--- src/rtl/branch_logic_pkg.sv ---
// Opcodes and defaults for the RV32IM branch evaluator, shared by the decoder and EX stage.
// Pure declarations: no logic, no latency, no flow control.
package branch_logic_pkg;

  localparam int XLEN_DEFAULT = 32;
  localparam int CNT_W_DEFAULT = 32;

  // funct3-aligned so the decoder can pass funct3 straight through for branches
  localparam logic [2:0] BEQ      = 3'b000;
  localparam logic [2:0] BNE      = 3'b001;
  localparam logic [2:0] JAL_JALR = 3'b010;
  localparam logic [2:0] NONE     = 3'b011;
  localparam logic [2:0] BLT      = 3'b100;
  localparam logic [2:0] BGE      = 3'b101;
  localparam logic [2:0] BLTU     = 3'b110;
  localparam logic [2:0] BGEU     = 3'b111;

endpackage

--- src/rtl/branch_compare.sv ---
// Operand comparator: equality, signed less-than and unsigned less-than of data1 vs data2.
// Combinational, zero latency; no backpressure.
module branch_compare #(
  parameter int XLEN = 32
) (
  input  logic [XLEN-1:0] data1,
  input  logic [XLEN-1:0] data2,
  output logic            eq,
  output logic            lt_signed,
  output logic            lt_unsigned
);

  assign eq          = (data1 == data2);
  assign lt_signed   = ($signed(data1) < $signed(data2));
  assign lt_unsigned = (data1 < data2);

endmodule

--- src/rtl/branch_logic.sv ---
// Branch-taken evaluator with registered copy; optional counters under BRANCH_STATS_EN.
// out is combinational (0 cycles); out_reg and counters update 1 cycle after en=1.
// No backpressure: en only qualifies the registered/statistics path.
module branch_logic
  import branch_logic_pkg::*;
#(
  parameter int XLEN = XLEN_DEFAULT
`ifdef BRANCH_STATS_EN
  ,
  parameter int CNT_W = CNT_W_DEFAULT
`endif
) (
  input  logic             CLK,
  input  logic             RESET,
  input  logic             en,
  input  logic [XLEN-1:0]  data1,
  input  logic [XLEN-1:0]  data2,
  input  logic [2:0]       op,
  output logic             out,
  output logic             out_reg
`ifdef BRANCH_STATS_EN
  ,
  output logic [CNT_W-1:0] taken_count,
  output logic [CNT_W-1:0] eval_count
`endif
);

  logic eq;
  logic lt_signed;
  logic lt_unsigned;

  branch_compare #(.XLEN(XLEN)) u_cmp (
    .data1       (data1),
    .data2       (data2),
    .eq          (eq),
    .lt_signed   (lt_signed),
    .lt_unsigned (lt_unsigned)
  );

  // default arm covers unknown op bits so the redirect never fires spuriously
  always_comb begin
    out = 1'b0;
    case (op)
      BEQ:      out = eq;
      BNE:      out = ~eq;
      JAL_JALR: out = 1'b1;
      NONE:     out = 1'b0;
      BLT:      out = lt_signed;
      BGE:      out = ~lt_signed;
      BLTU:     out = lt_unsigned;
      BGEU:     out = ~lt_unsigned;
      default:  out = 1'b0;
    endcase
  end

  always_ff @(posedge CLK) begin
    if (RESET) begin
      out_reg <= 1'b0;
    end else if (en) begin
      out_reg <= out;
    end
  end

`ifdef BRANCH_STATS_EN
  always_ff @(posedge CLK) begin
    if (RESET) begin
      eval_count  <= '0;
      taken_count <= '0;
    end else if (en) begin
      eval_count <= eval_count + 1'b1;
      if (out) begin
        taken_count <= taken_count + 1'b1;
      end
    end
  end
`endif

endmodule

--- config.mk ---
export PLATFORM = ihp-sg13g2
export DESIGN_NAME = branch_logic
export DESIGN_NICKNAME = d
export VERILOG_FILES = /design/src/rtl/branch_logic_pkg.sv /design/src/rtl/branch_compare.sv /design/src/rtl/branch_logic.sv
export SDC_FILE = /design/constraint.sdc
export NUM_CORES = 1
export LEC_CHECK = 0
export ABC_AREA = 0
export BUFFER_PORTS_ARGS = -buffer_cell sg13g2_buf_2
export CORE_MARGIN = 20
export CORE_UTILIZATION = 30
export CTS_CLUSTER_SIZE = 7
export DETAILED_ROUTE_END_ITERATION = 16
export PLACE_DENSITY_LB_ADDON = 0.25
export SYNTH_ARGS = -nofsm -noshare
export SYNTH_HDL_FRONTEND = slang
export SYNTH_HIERARCHICAL = 1
export SYNTH_SLANG_ARGS = --single-unit
--- constraint.sdc ---
create_clock -name CLK -period 2.3 [get_ports CLK]
set_clock_uncertainty 0.15 [all_clocks]
set_input_delay 0.46 -clock CLK [delete_from_list [all_inputs] [get_ports CLK]]
set_output_delay 0.46 -clock CLK [all_outputs]
set_load 0.02 [all_outputs]
==> key figures, run 1 <==
Critical path
  • Buf/Inv on CP: 3
  • Crit path max-delay cell type: a221oi_1
  • Crit path DAT: 1.92 ns
  • Reg2Reg Setup Slack: 1.71 ns
  • Crit Reg-Reg Endpoint: out_reg$_SDFFE_PP0P_
  • Most used cell, CP: a221oi_1
  • Max incr delay on CP: 0.22 ns
  • Largest delay share family, worst path: compound AO/OA/AOI/OAI gates
  • Worst reg2reg path depth: 2
  • Reg-to-Reg Start: out_reg$_SDFFE_PP0P_
  • Startpoint types: input pin
  • Worst Path Max Fanout: 2
  • Crit path required time: 1.69 ns
  • WS Path Type: input pin to output pin
  • Worst Setup End Kind: output pin
  • Levels on crit path: 14
  • Ordered list of cells on the worst path: buf_16 > nor2b_2 > a221oi_1 > a221oi_1 > o21ai_1 > a221oi_1 > nor2_1 > nor3_2 > a21oi_2 > mux2_1 > o21ai_1 > xor2_1 > inv_1 > buf_2

Floorplanning
  • Die X: 122 um
  • Core Region: 0.00617 mm2
  • Tap Cells: 0
  • Die span in y: 122 um
  • Starting Density: 32.5%
  • # rows: 20
  • Top Ports: 72
  • Die area: 0.0148 mm2

Placed design
  • Final GP Congestion: 0.515
  • IO Port Bufs: 71
  • Post-Place Cell Area: 0.00320 mm2
  • Placed cells: 355
  • HPWL after DPL: 5.50 mm

GRT
  • Vias in the first global route: 1,795
  • Initial antenna violation count: 0
  • Global Route Usage Sum: 5.34%
  • Total grt overflow: 0
  • First-pass GRT wire length: 9.53 mm
  • Largest net degree at the start of global routing: 6

Routing
  • Final wirelength: 5.87 mm
  • WL/cell: 16.5 um
  • Vias per cell: 4.88
  • Drt pass-1 iters: 4
  • Antenna Violating Nets Remaining: 0
  • DRC marker count from the first detailed-route iteration: 56
  • DR DRC count: 0
  • Via count: 1,734

Layout
  • Ant. Diodes: 0
  • Post-route cell area: 0.00325 mm2
  • Commonest non-fill, non-tap cell in the layout: buf_1
  • # nets final: 427
  • Finished Layout Cells: 355
  • Share of cells above drive strength 1: 22.8%
  • Most frequent cells in the layout: 75 x buf_1, 70 x buf_2, 26 x nand2b_1
  • Area grow syn2layout: 61.8%
  • Max reg flops: 1

Yosys
  • Top cells by area, synth: nand2b_1 12%, nor2b_1 11%, o21ai_1 11%
  • Post-synth cell types: 31
  • Sequential fraction of the synthesis area: 2.44%
  • Syn_nets: 279
  • Post-Synthesis Cells: 209
  • Mapped cell area: 0.00201 mm2
  • Average size of a mapped cell: 9.60 um2
  • Synth warn: 4
  • #FFs+latches synth: 1
  • Yosys top cell by area: nand2b_1
  • Yosys top cell area share: 11.8%

Power and ir drop
  • Combinational power: 0.202 mW
  • Int Pwr: 0.136 mW
  • Sequential Power: 0.0260 mW
  • Top pwr grp: combinational cells
  • Peak supply drop: 0.000424 V
  • Net switching power: 0.0918 mW
  • Design Power: 0.228 mW
  • Pwr/cell area: 70.4 mW/mm2
  • Sw frac: 40.2%
  • Leak pwr: 192 nW
  • Combinational fraction of design power: 88.6%
  • Reg power frac: 11.4%

Timing
  • Setup violators final: 1
  • Fin. Hold Viols: 0
  • Setup ws final: -0.231 ns
  • Max-fanout violation count: 0
  • Actual slew at the worst max-slew pin: 0.199 ns
  • Min Tclk post-route: 2.53 ns
  • Pins over their slew limit: 0
  • F_max: 395 MHz
  • Final period utilization: 110%
  • Relative slew slack: 92.1%
  • RSZ-0062 raised after global routing: yes

Min path
  • Hold path startpoint: out_reg$_SDFFE_PP0P_
  • HP Class: flip-flop to flip-flop
  • Hold Path Cell Cnt: 2
  • Hold EP: out_reg$_SDFFE_PP0P_

Outcome
  • Status: complete, but fails checks
  • Violated checks: setup timing

CTS
  • Clock transition at path regs: 0 ns
  • CTS hold repair buffers: 0
  • Worst-Skew Late Latency: 0 ns

Run
  • Max Cap Violations: 0
[final cells by class]
class	instances	area (um2)
fill	429	2920
inverter	23	125
multi-input combinational	184	1840
sequential	1	49.0
tie	1	7.26
timing repair buffer	146	1220
[worst min-delay path: stages, from the launching register on]
cell and delay, ns:
dfrbpq_1 0.17, o21ai_1 0.11, a21oi_2 0.03
[per-stage QoR]
stage	hold slack (ns)	setup slack (ns)	utilization [%]	setup TNS, ns
floorplan	0.214	0.00869	-	0
global placement	0.168	-0.226	51.8	-0.226
detailed placement	0.180	-0.255	51.8	-0.255
CTS	0.183	-0.246	51.8	-0.246
global route	0.226	-0.395	52.6	-0.457
finish	0.192	-0.231	52.6	-0.231
[cells in the mapped netlist (all sizes together)]
master  instances
nor4            7
nand3           4
xnor2           6
or2             1
xor2            3
or3             1
nand2          17
a21o            2
nor3            7
inv            23
tiehi           1
mux2            1
a22oi           4
nand3b          3
a221oi          9
or4             1
dfrbpq          1
and4            1
nand4           6
and3            1
and2            2
nand2b         27
o21ai          24
nor2b          27
nor2           16
a21oi          14
[cells by family (layout without fill, tap and decap cells)]
| kind of cell | Yosys count | count (layout) | share of synthesized area, % |
|---|---|---|---|
| AND/OR/NAND/NOR | 121 | 121 | 56.4 |
| AO/OA/AOI/OAI | 53 | 53 | 27.1 |
| buffers and inverters | 23 | 169 | 6.24 |
| XOR/XNOR | 9 | 9 | 6.51 |
| other | 1 | 1 | 0.362 |
| multiplexers | 1 | 1 | 0.904 |
| flip-flops | 1 | 1 | 2.44 |
[metal layers]
metal | track usage, % | vias to the layer above | wire length (um)
Metal2 | 13.3 | 701 | 3300
Metal1 | - | 1019 | -
Metal4 | 0 | 0 | 44
Metal5 | 0 | - | 0
Metal3 | 8.62 | 14 | 2520
[power by group through the flow]
stage                     Sequential (mW)  Clock, mW  Combinational, mW
after global placement             0.0260          0              0.196
after CTS                          0.0260          0              0.199
after floorplan                    0.0268          0             0.0975
after detailed placement           0.0260          0              0.198
after global routing               0.0261          0              0.227
[how the worst max path moves through the flow]
stage	to	slack [ns]	from
after CTS	out	-0.25	data1[15]
after global placement	out	-0.23	data1[15]
after detailed placement	out	-0.25	data1[15]
after floorplan	out	0.009	data1[15]
final	out	-0.23	data1[15]
after global routing	out	-0.40	data1[15]
[repair_timing]
item                                    4_1_cts  5_1_grt
setup buffers                                 0        0
gates resized for setup                       0        5
endpoints found under the setup margin        1        2
pin swaps                                     1        1
(Power assumes the default switching activity.)
==> run 2, diff against run 1 <==
- PLACE_DENSITY: default -> 0.57
- PLACE_DENSITY_LB_ADDON: 0.25 -> default
- RECOVER_POWER: default -> 50
==> key figures, run 2 (synthesized netlist as in run 1, its figures left out) <==
Power and ir drop
  • Pwr/cell area: 70.4 mW/mm2 (about the same)
  • Sequential Power: 0.0259 mW (about the same)
  • Combinational power: 0.208 mW (+3%)
  • Peak supply drop: 0.000867 V (+100%)
  • Reg power frac: 11.1% (-0.3 points)
  • Sw frac: 40.6% (+0.47 points)
  • Design Power: 0.234 mW (+2.3%)
  • Leak pwr: 184 nW (-4.6%)
  • Int Pwr: 0.139 mW (+1.5%)
  • Combinational fraction of design power: 88.9% (+0.3 points)
  • Net switching power: 0.0950 mW (+3.5%)
  • Top pwr grp: combinational cells

Critical path
  • Crit path required time: 1.69 ns (about the same)
  • Startpoint types: input pin
  • CP Launch Point: data1[15]
  • Reg-to-Reg Start: out_reg$_SDFFE_PP0P_
  • Crit Reg-Reg Endpoint: out_reg$_SDFFE_PP0P_
  • Critical path destination: out
  • Reg2Reg Setup Slack: 1.71 ns (about the same)
  • Worst Setup End Kind: output pin
  • Worst reg2reg path depth: 2 (unchanged)
  • WS Path Type: input pin to output pin
  • Worst Path Max Fanout: 2 (unchanged)
  • Crit path DAT: 1.95 ns (+0.03 ns)

GRT
  • Vias in the first global route: 1,846 (+2.8%)
  • Metal3 GRT Util: 8.96% (+0.35 points)
  • Global Route Usage Sum: 5.49% (+0.15 points)
  • First-pass GRT wire length: 9.71 mm (+2.0%)
  • Initial antenna violation count: 0 (unchanged)
  • Most Crowded Layer GR: Metal2
  • Grt Metal4 use: 0% (unchanged)
  • Total grt overflow: 0 (unchanged)
  • GRT Metal2 Usage: 13.5% (+0.23 points)
  • Largest net degree at the start of global routing: 6 (unchanged)

Layout
  • Fillers: 443 (+3.3%)
  • Commonest non-fill, non-tap cell in the layout: buf_1
  • Fin util: 53.8% (+1.2 points)
  • Ant. Diodes: 0 (unchanged)
  • Multi-input logic area: 0.00184 mm2 (about the same)
  • Max reg flops: 1 (unchanged)
  • Share of cells above drive strength 1: 21.9% (-0.90 points)
  • # nets final: 437 (+2.3%)
  • Area grow syn2layout: 65.4%
  • Finished Layout Cells: 365 (+2.8%)
  • FF/Latch Area: 49.0 um2 (unchanged)
  • Most frequent cells in the layout: 86 x buf_1, 69 x buf_2, 26 x nand2b_1

Timing
  • Max-fanout violation count: 0 (unchanged)
  • Actual slew at the worst max-slew pin: 0.205 ns (+0.00598 ns)
  • Setup violators final: 1 (unchanged)
  • Min Tclk post-route: 2.56 ns (+0.0246 ns)
  • Final period utilization: 111% (+1.1 points)
  • Fin. Hold Viols: 0 (unchanged)
  • Pins over their slew limit: 0 (unchanged)
  • F_max: 391 MHz (-0.96%)
  • Relative slew slack: 91.8% (-0.24 points)
  • RSZ-0062 raised after global routing: yes
  • Setup ws final: -0.256 ns (-0.0246 ns)

Routing
  • Drt pass-1 iters: 4 (unchanged)
  • Final wirelength: 6.17 mm (+5.1%)
  • Antenna Violating Nets Remaining: 0 (unchanged)
  • Metal4 Routed Length: 39 um (-11%)
  • Metal3 wire length: 2.65 mm (+5.0%)
  • Via count: 1,764 (+1.7%)
  • Vias per cell: 4.83 (-1.1%)
  • WL Metal2: 3.48 mm (+5.5%)
  • WL/cell: 16.9 um (+2.2%)
  • DRC marker count from the first detailed-route iteration: 50 (-11%)
  • DR DRC count: 0 (unchanged)

Floorplanning
  • Core Region: 0.00617 mm2 (unchanged)
  • # rows: 20 (unchanged)
  • Top Ports: 72 (unchanged)
  • Die X: 122 um (unchanged)
  • Starting Density: 32.5% (unchanged)
  • Die span in y: 122 um (unchanged)
  • Die area: 0.0148 mm2 (unchanged)
  • Tap Cells: 0 (unchanged)

CTS
  • Worst-Skew Late Latency: 0 ns (unchanged)
  • Clock transition at path regs: 0 ns (unchanged)

Placed design
  • Final GP Congestion: 0.522 (+1.4%)
  • Placed cells: 364 (+2.5%)
  • HPWL after DPL: 5.58 mm (+1.5%)
  • Worst slack, placed: -0.247 ns (+0.00803 ns)
  • IO Port Bufs: 71 (unchanged)

Run
  • Max Cap Violations: 0 (unchanged)

Outcome
  • Violated checks: setup timing
  • Status: complete, but fails checks

Min path
  • HP Class: flip-flop to flip-flop
  • Hold Path Cell Cnt: 2 (unchanged)
run 2: through the flow:
step / setup TNS, ns / cell area, um2 / hold WS [ns]
floorplan: 0 / 2010 / 0.214
global placement: -0.225 / 3260 / 0.168
detailed placement: -0.247 / 3260 / 0.171
CTS: -0.234 / 3270 / 0.172
global route: -0.432 / 3320 / 0.209
finish: -0.256 / 3320 / 0.191
run 2: how the worst min path moves through the flow:
stage	startpoint	slack [ns]	endpoint
2_1_floorplan	out_reg$_SDFFE_PP0P_	0.21	out_reg$_SDFFE_PP0P_
3_3_place_gp	out_reg$_SDFFE_PP0P_	0.17	out_reg$_SDFFE_PP0P_
3_5_place_dp	out_reg$_SDFFE_PP0P_	0.17	out_reg$_SDFFE_PP0P_
4_1_cts	out_reg$_SDFFE_PP0P_	0.17	out_reg$_SDFFE_PP0P_
5_1_grt	out_reg$_SDFFE_PP0P_	0.21	out_reg$_SDFFE_PP0P_
6_report	out_reg$_SDFFE_PP0P_	0.19	out_reg$_SDFFE_PP0P_
run 2: what timing repair did:
item / 4_1_cts / 5_1_grt
hold buffers: 0 / 0
endpoints found under the setup margin: 1 / 2
setup buffers: 1 / 0
pin swaps: 4 / 4
gates resized for setup: 1 / 4
run 2: final cells by class:
| type | instances | area share [%] |
|---|---|---|
| tie | 1 | 0.219 |
| timing repair buffer | 156 | 39.0 |
| multi-input combinational | 184 | 55.5 |
| sequential | 1 | 1.48 |
| inverter | 23 | 3.77 |
run 2: routing by layer:
layer	part of all wire (%)	vias to the layer above
Metal1	-	1038
Metal2	56	718
Metal3	43	8
Metal4	0.63	0
Metal5	0	-
run 2: power by group through the flow:
stage               Clock (mW)  Combinational [mW]  Sequential [mW]
floorplan                    0              0.0975           0.0268
global placement             0               0.199           0.0259
detailed placement           0               0.202           0.0259
CTS                          0               0.204           0.0259
global route                 0               0.232           0.0259
run 2: worst max-delay path, stage by stage:
cell,delay [ns]
buf_16,0.05
nor2b_2,0.10
a221oi_1,0.08
a221oi_1,0.23
buf_1,0.13
nor3_2,0.04
a221oi_1,0.11
nor2_1,0.08
nor3_2,0.07
a21oi_1,0.08
mux2_1,0.12
o21ai_1,0.11
xor2_1,0.14
inv_1,0.04
buf_2,0.10
==> run 3, diff against run 2 <==
- PLACE_DENSITY: 0.57 -> 0.59
- clock period: 2.3 -> 2.1 ns (I/O delays scaled with it)
==> key figures, run 3 (synthesized netlist as in run 1, its figures left out) <==
CTS
  • Clock transition at path regs: 0 ns (unchanged)
  • Worst-Skew Late Latency: 0 ns (unchanged)

Timing
  • Final period utilization: 117%
  • Fin. Hold Viols: 0 (unchanged)
  • Max-fanout violation count: 0 (unchanged)
  • Setup ws final: -0.355 ns (-0.0997 ns)
  • Relative slew slack: 92.8% (+0.98 points)
  • Actual slew at the worst max-slew pin: 0.180 ns (-0.0246 ns)
  • RSZ-0062 raised after global routing: yes
  • Pins over their slew limit: 0 (unchanged)
  • F_max: 407 MHz
  • Min Tclk post-route: 2.46 ns
  • Setup violators final: 2 (+1)

Power and ir drop
  • Top pwr grp: combinational cells
  • Combinational fraction of design power: 89.1% (+0.2 points)
  • Net switching power: 0.103 mW (+8.2%)
  • Leak pwr: 187 nW (+1.8%)
  • Combinational power: 0.232 mW (+12%)
  • Int Pwr: 0.158 mW (+14%)
  • Design Power: 0.261 mW (+11%)
  • Peak supply drop: 0.000967 V (+12%)
  • Sequential Power: 0.0284 mW (+9.7%)
  • Pwr/cell area: 76.9 mW/mm2 (+9.3%)
  • Sw frac: 39.4% (-1.2 points)
  • Reg power frac: 10.9% (-0.2 points)

Critical path
  • Crit path DAT: 1.89 ns (-0.06 ns)
  • Max incr delay on CP: 0.21 ns (-0.02 ns)
  • Largest delay share family, worst path: compound AO/OA/AOI/OAI gates
  • Buf/Inv on CP: 3 (-1)
  • Crit path max-delay cell type: a221oi_1
  • Most used cell, CP: a221oi_1
  • Worst Setup End Kind: output pin
  • Crit path required time: 1.53 ns (-0.16 ns)
  • WS Path Type: input pin to output pin
  • Worst Path Max Fanout: 2 (unchanged)
  • Startpoint types: input pin
  • Ordered list of cells on the worst path: buf_16 > nor2b_2 > a221oi_1 > a221oi_1 > o21ai_1 > a221oi_1 > nor2_1 > nor3_2 > a21oi_1 > mux2_1 > o21ai_1 > xor2_1 > inv_2 > buf_8

GRT
  • Vias in the first global route: 1,840 (-0.33%)
  • First-pass GRT wire length: 9.58 mm (-1.4%)
  • Initial antenna violation count: 0 (unchanged)
  • Total grt overflow: 0 (unchanged)
  • Largest net degree at the start of global routing: 6 (unchanged)
  • Global Route Usage Sum: 5.34% (-0.15 points)

Placed design
  • Final GP Congestion: 0.556 (+6.6%)
  • Worst slack, placed: -0.344 ns (-0.0971 ns)
  • Placed cells: 373 (+2.5%)
  • IO Port Bufs: 71 (unchanged)
  • Post-Place Cell Area: 0.00333 mm2 (+2.1%)
  • HPWL after DPL: 5.55 mm (-0.51%)

Floorplanning
  • Tap Cells: 0 (unchanged)
  • Die area: 0.0148 mm2 (unchanged)
  • Core Region: 0.00617 mm2 (unchanged)
  • Top Ports: 72 (unchanged)
  • Starting Density: 32.5% (unchanged)
  • Die span in y: 122 um (unchanged)
  • Die X: 122 um (unchanged)
  • # rows: 20 (unchanged)

Routing
  • Metal3 wire length: 2.63 mm (-0.83%)
  • Antenna Violating Nets Remaining: 0 (unchanged)
  • Vias per cell: 4.75 (-1.8%)
  • WL Metal2: 3.32 mm (-4.7%)
  • Metal4 Routed Length: 13 um (-67%)
  • DRC marker count from the first detailed-route iteration: 28 (-44%)
  • DR DRC count: 0 (unchanged)
  • Max Used Layer: Metal4
  • WL/cell: 16.0 um (-5.5%)
  • Via count: 1,771 (+0.40%)
  • Final wirelength: 5.96 mm (-3.4%)
  • Drt pass-1 iters: 4 (unchanged)

Layout
  • Share of cells above drive strength 1: 21.4% (-0.47 points)
  • Post-route cell area: 0.00339 mm2 (+2.0%)
  • Ant. Diodes: 0 (unchanged)
  • Area grow syn2layout: 68.7%
  • Commonest non-fill, non-tap cell in the layout: buf_1
  • Finished Layout Cells: 373 (+2.2%)
  • # nets final: 445 (+1.8%)
  • Max reg flops: 1 (unchanged)
  • Most frequent cells in the layout: 94 x buf_1, 68 x buf_2, 26 x nand2b_1

Outcome
  • Status: complete, but fails checks
  • Violated checks: setup timing

Min path
  • HP Class: flip-flop to flip-flop

Run
  • Max Cap Violations: 0 (unchanged)
run 3: changes by cell type in the layout (fill, tap and decap cells not counted), sizes merged:
cell,change
buf,+8
run 3: layout make-up:
type / instances / area [um2]
fill: 407 / 2780
inverter: 23 / 127
multi-input combinational: 184 / 1830
sequential: 1 / 49.0
tie: 1 / 7.26
timing repair buffer: 164 / 1370
run 3: repair_timing:
item | in CTS | in global routing
setup buffers | 1 | 1
resized for setup | 2 | 3
hold buffers | 0 | 0
endpoints found under the setup margin | 2 | 2
pin swaps | 0 | 4
run 3: path summary, 6_finish.rpt:
kind	start	endpoint	slack, ns	depth (start not counted)
setup / recovery	data1[15]	out	-0.36	14
hold reg to reg	out_reg$_SDFFE_PP0P_	out_reg$_SDFFE_PP0P_	0.19	2
setup reg to reg	out_reg$_SDFFE_PP0P_	out_reg$_SDFFE_PP0P_	1.51	2
hold / removal	out_reg$_SDFFE_PP0P_	out_reg$_SDFFE_PP0P_	0.19	2
run 3: worst min-delay path, cell delays in order (launching register included):
cell,delay (ns)
dfrbpq_1,0.16
o21ai_1,0.11
a21oi_2,0.03
run 3: power groups by stage:
stage | clock network, mW | logic [mW] | registers (mW)
5_1_grt | 0 | 0.258 | 0.0285
4_1_cts | 0 | 0.232 | 0.0284
3_5_place_dp | 0 | 0.224 | 0.0284
3_3_place_gp | 0 | 0.221 | 0.0283
2_1_floorplan | 0 | 0.107 | 0.0293
run 3: metal layers:
metal,vias to the layer above,global-route usage [%]
Metal1,1055,-
Metal2,710,13.1
Metal3,6,8.72
Metal4,0,0
Metal5,-,0
run 3: per-stage QoR:
stage	hold WS, ns	TNS [ns]	utilization (%)
after floorplan	0.214	-0.0895	-
after global placement	0.171	-0.315	53.9
after detailed placement	0.171	-0.412	53.9
after CTS	0.176	-0.443	54.5
after global routing	0.210	-0.713	54.9
final	0.191	-0.443	54.9
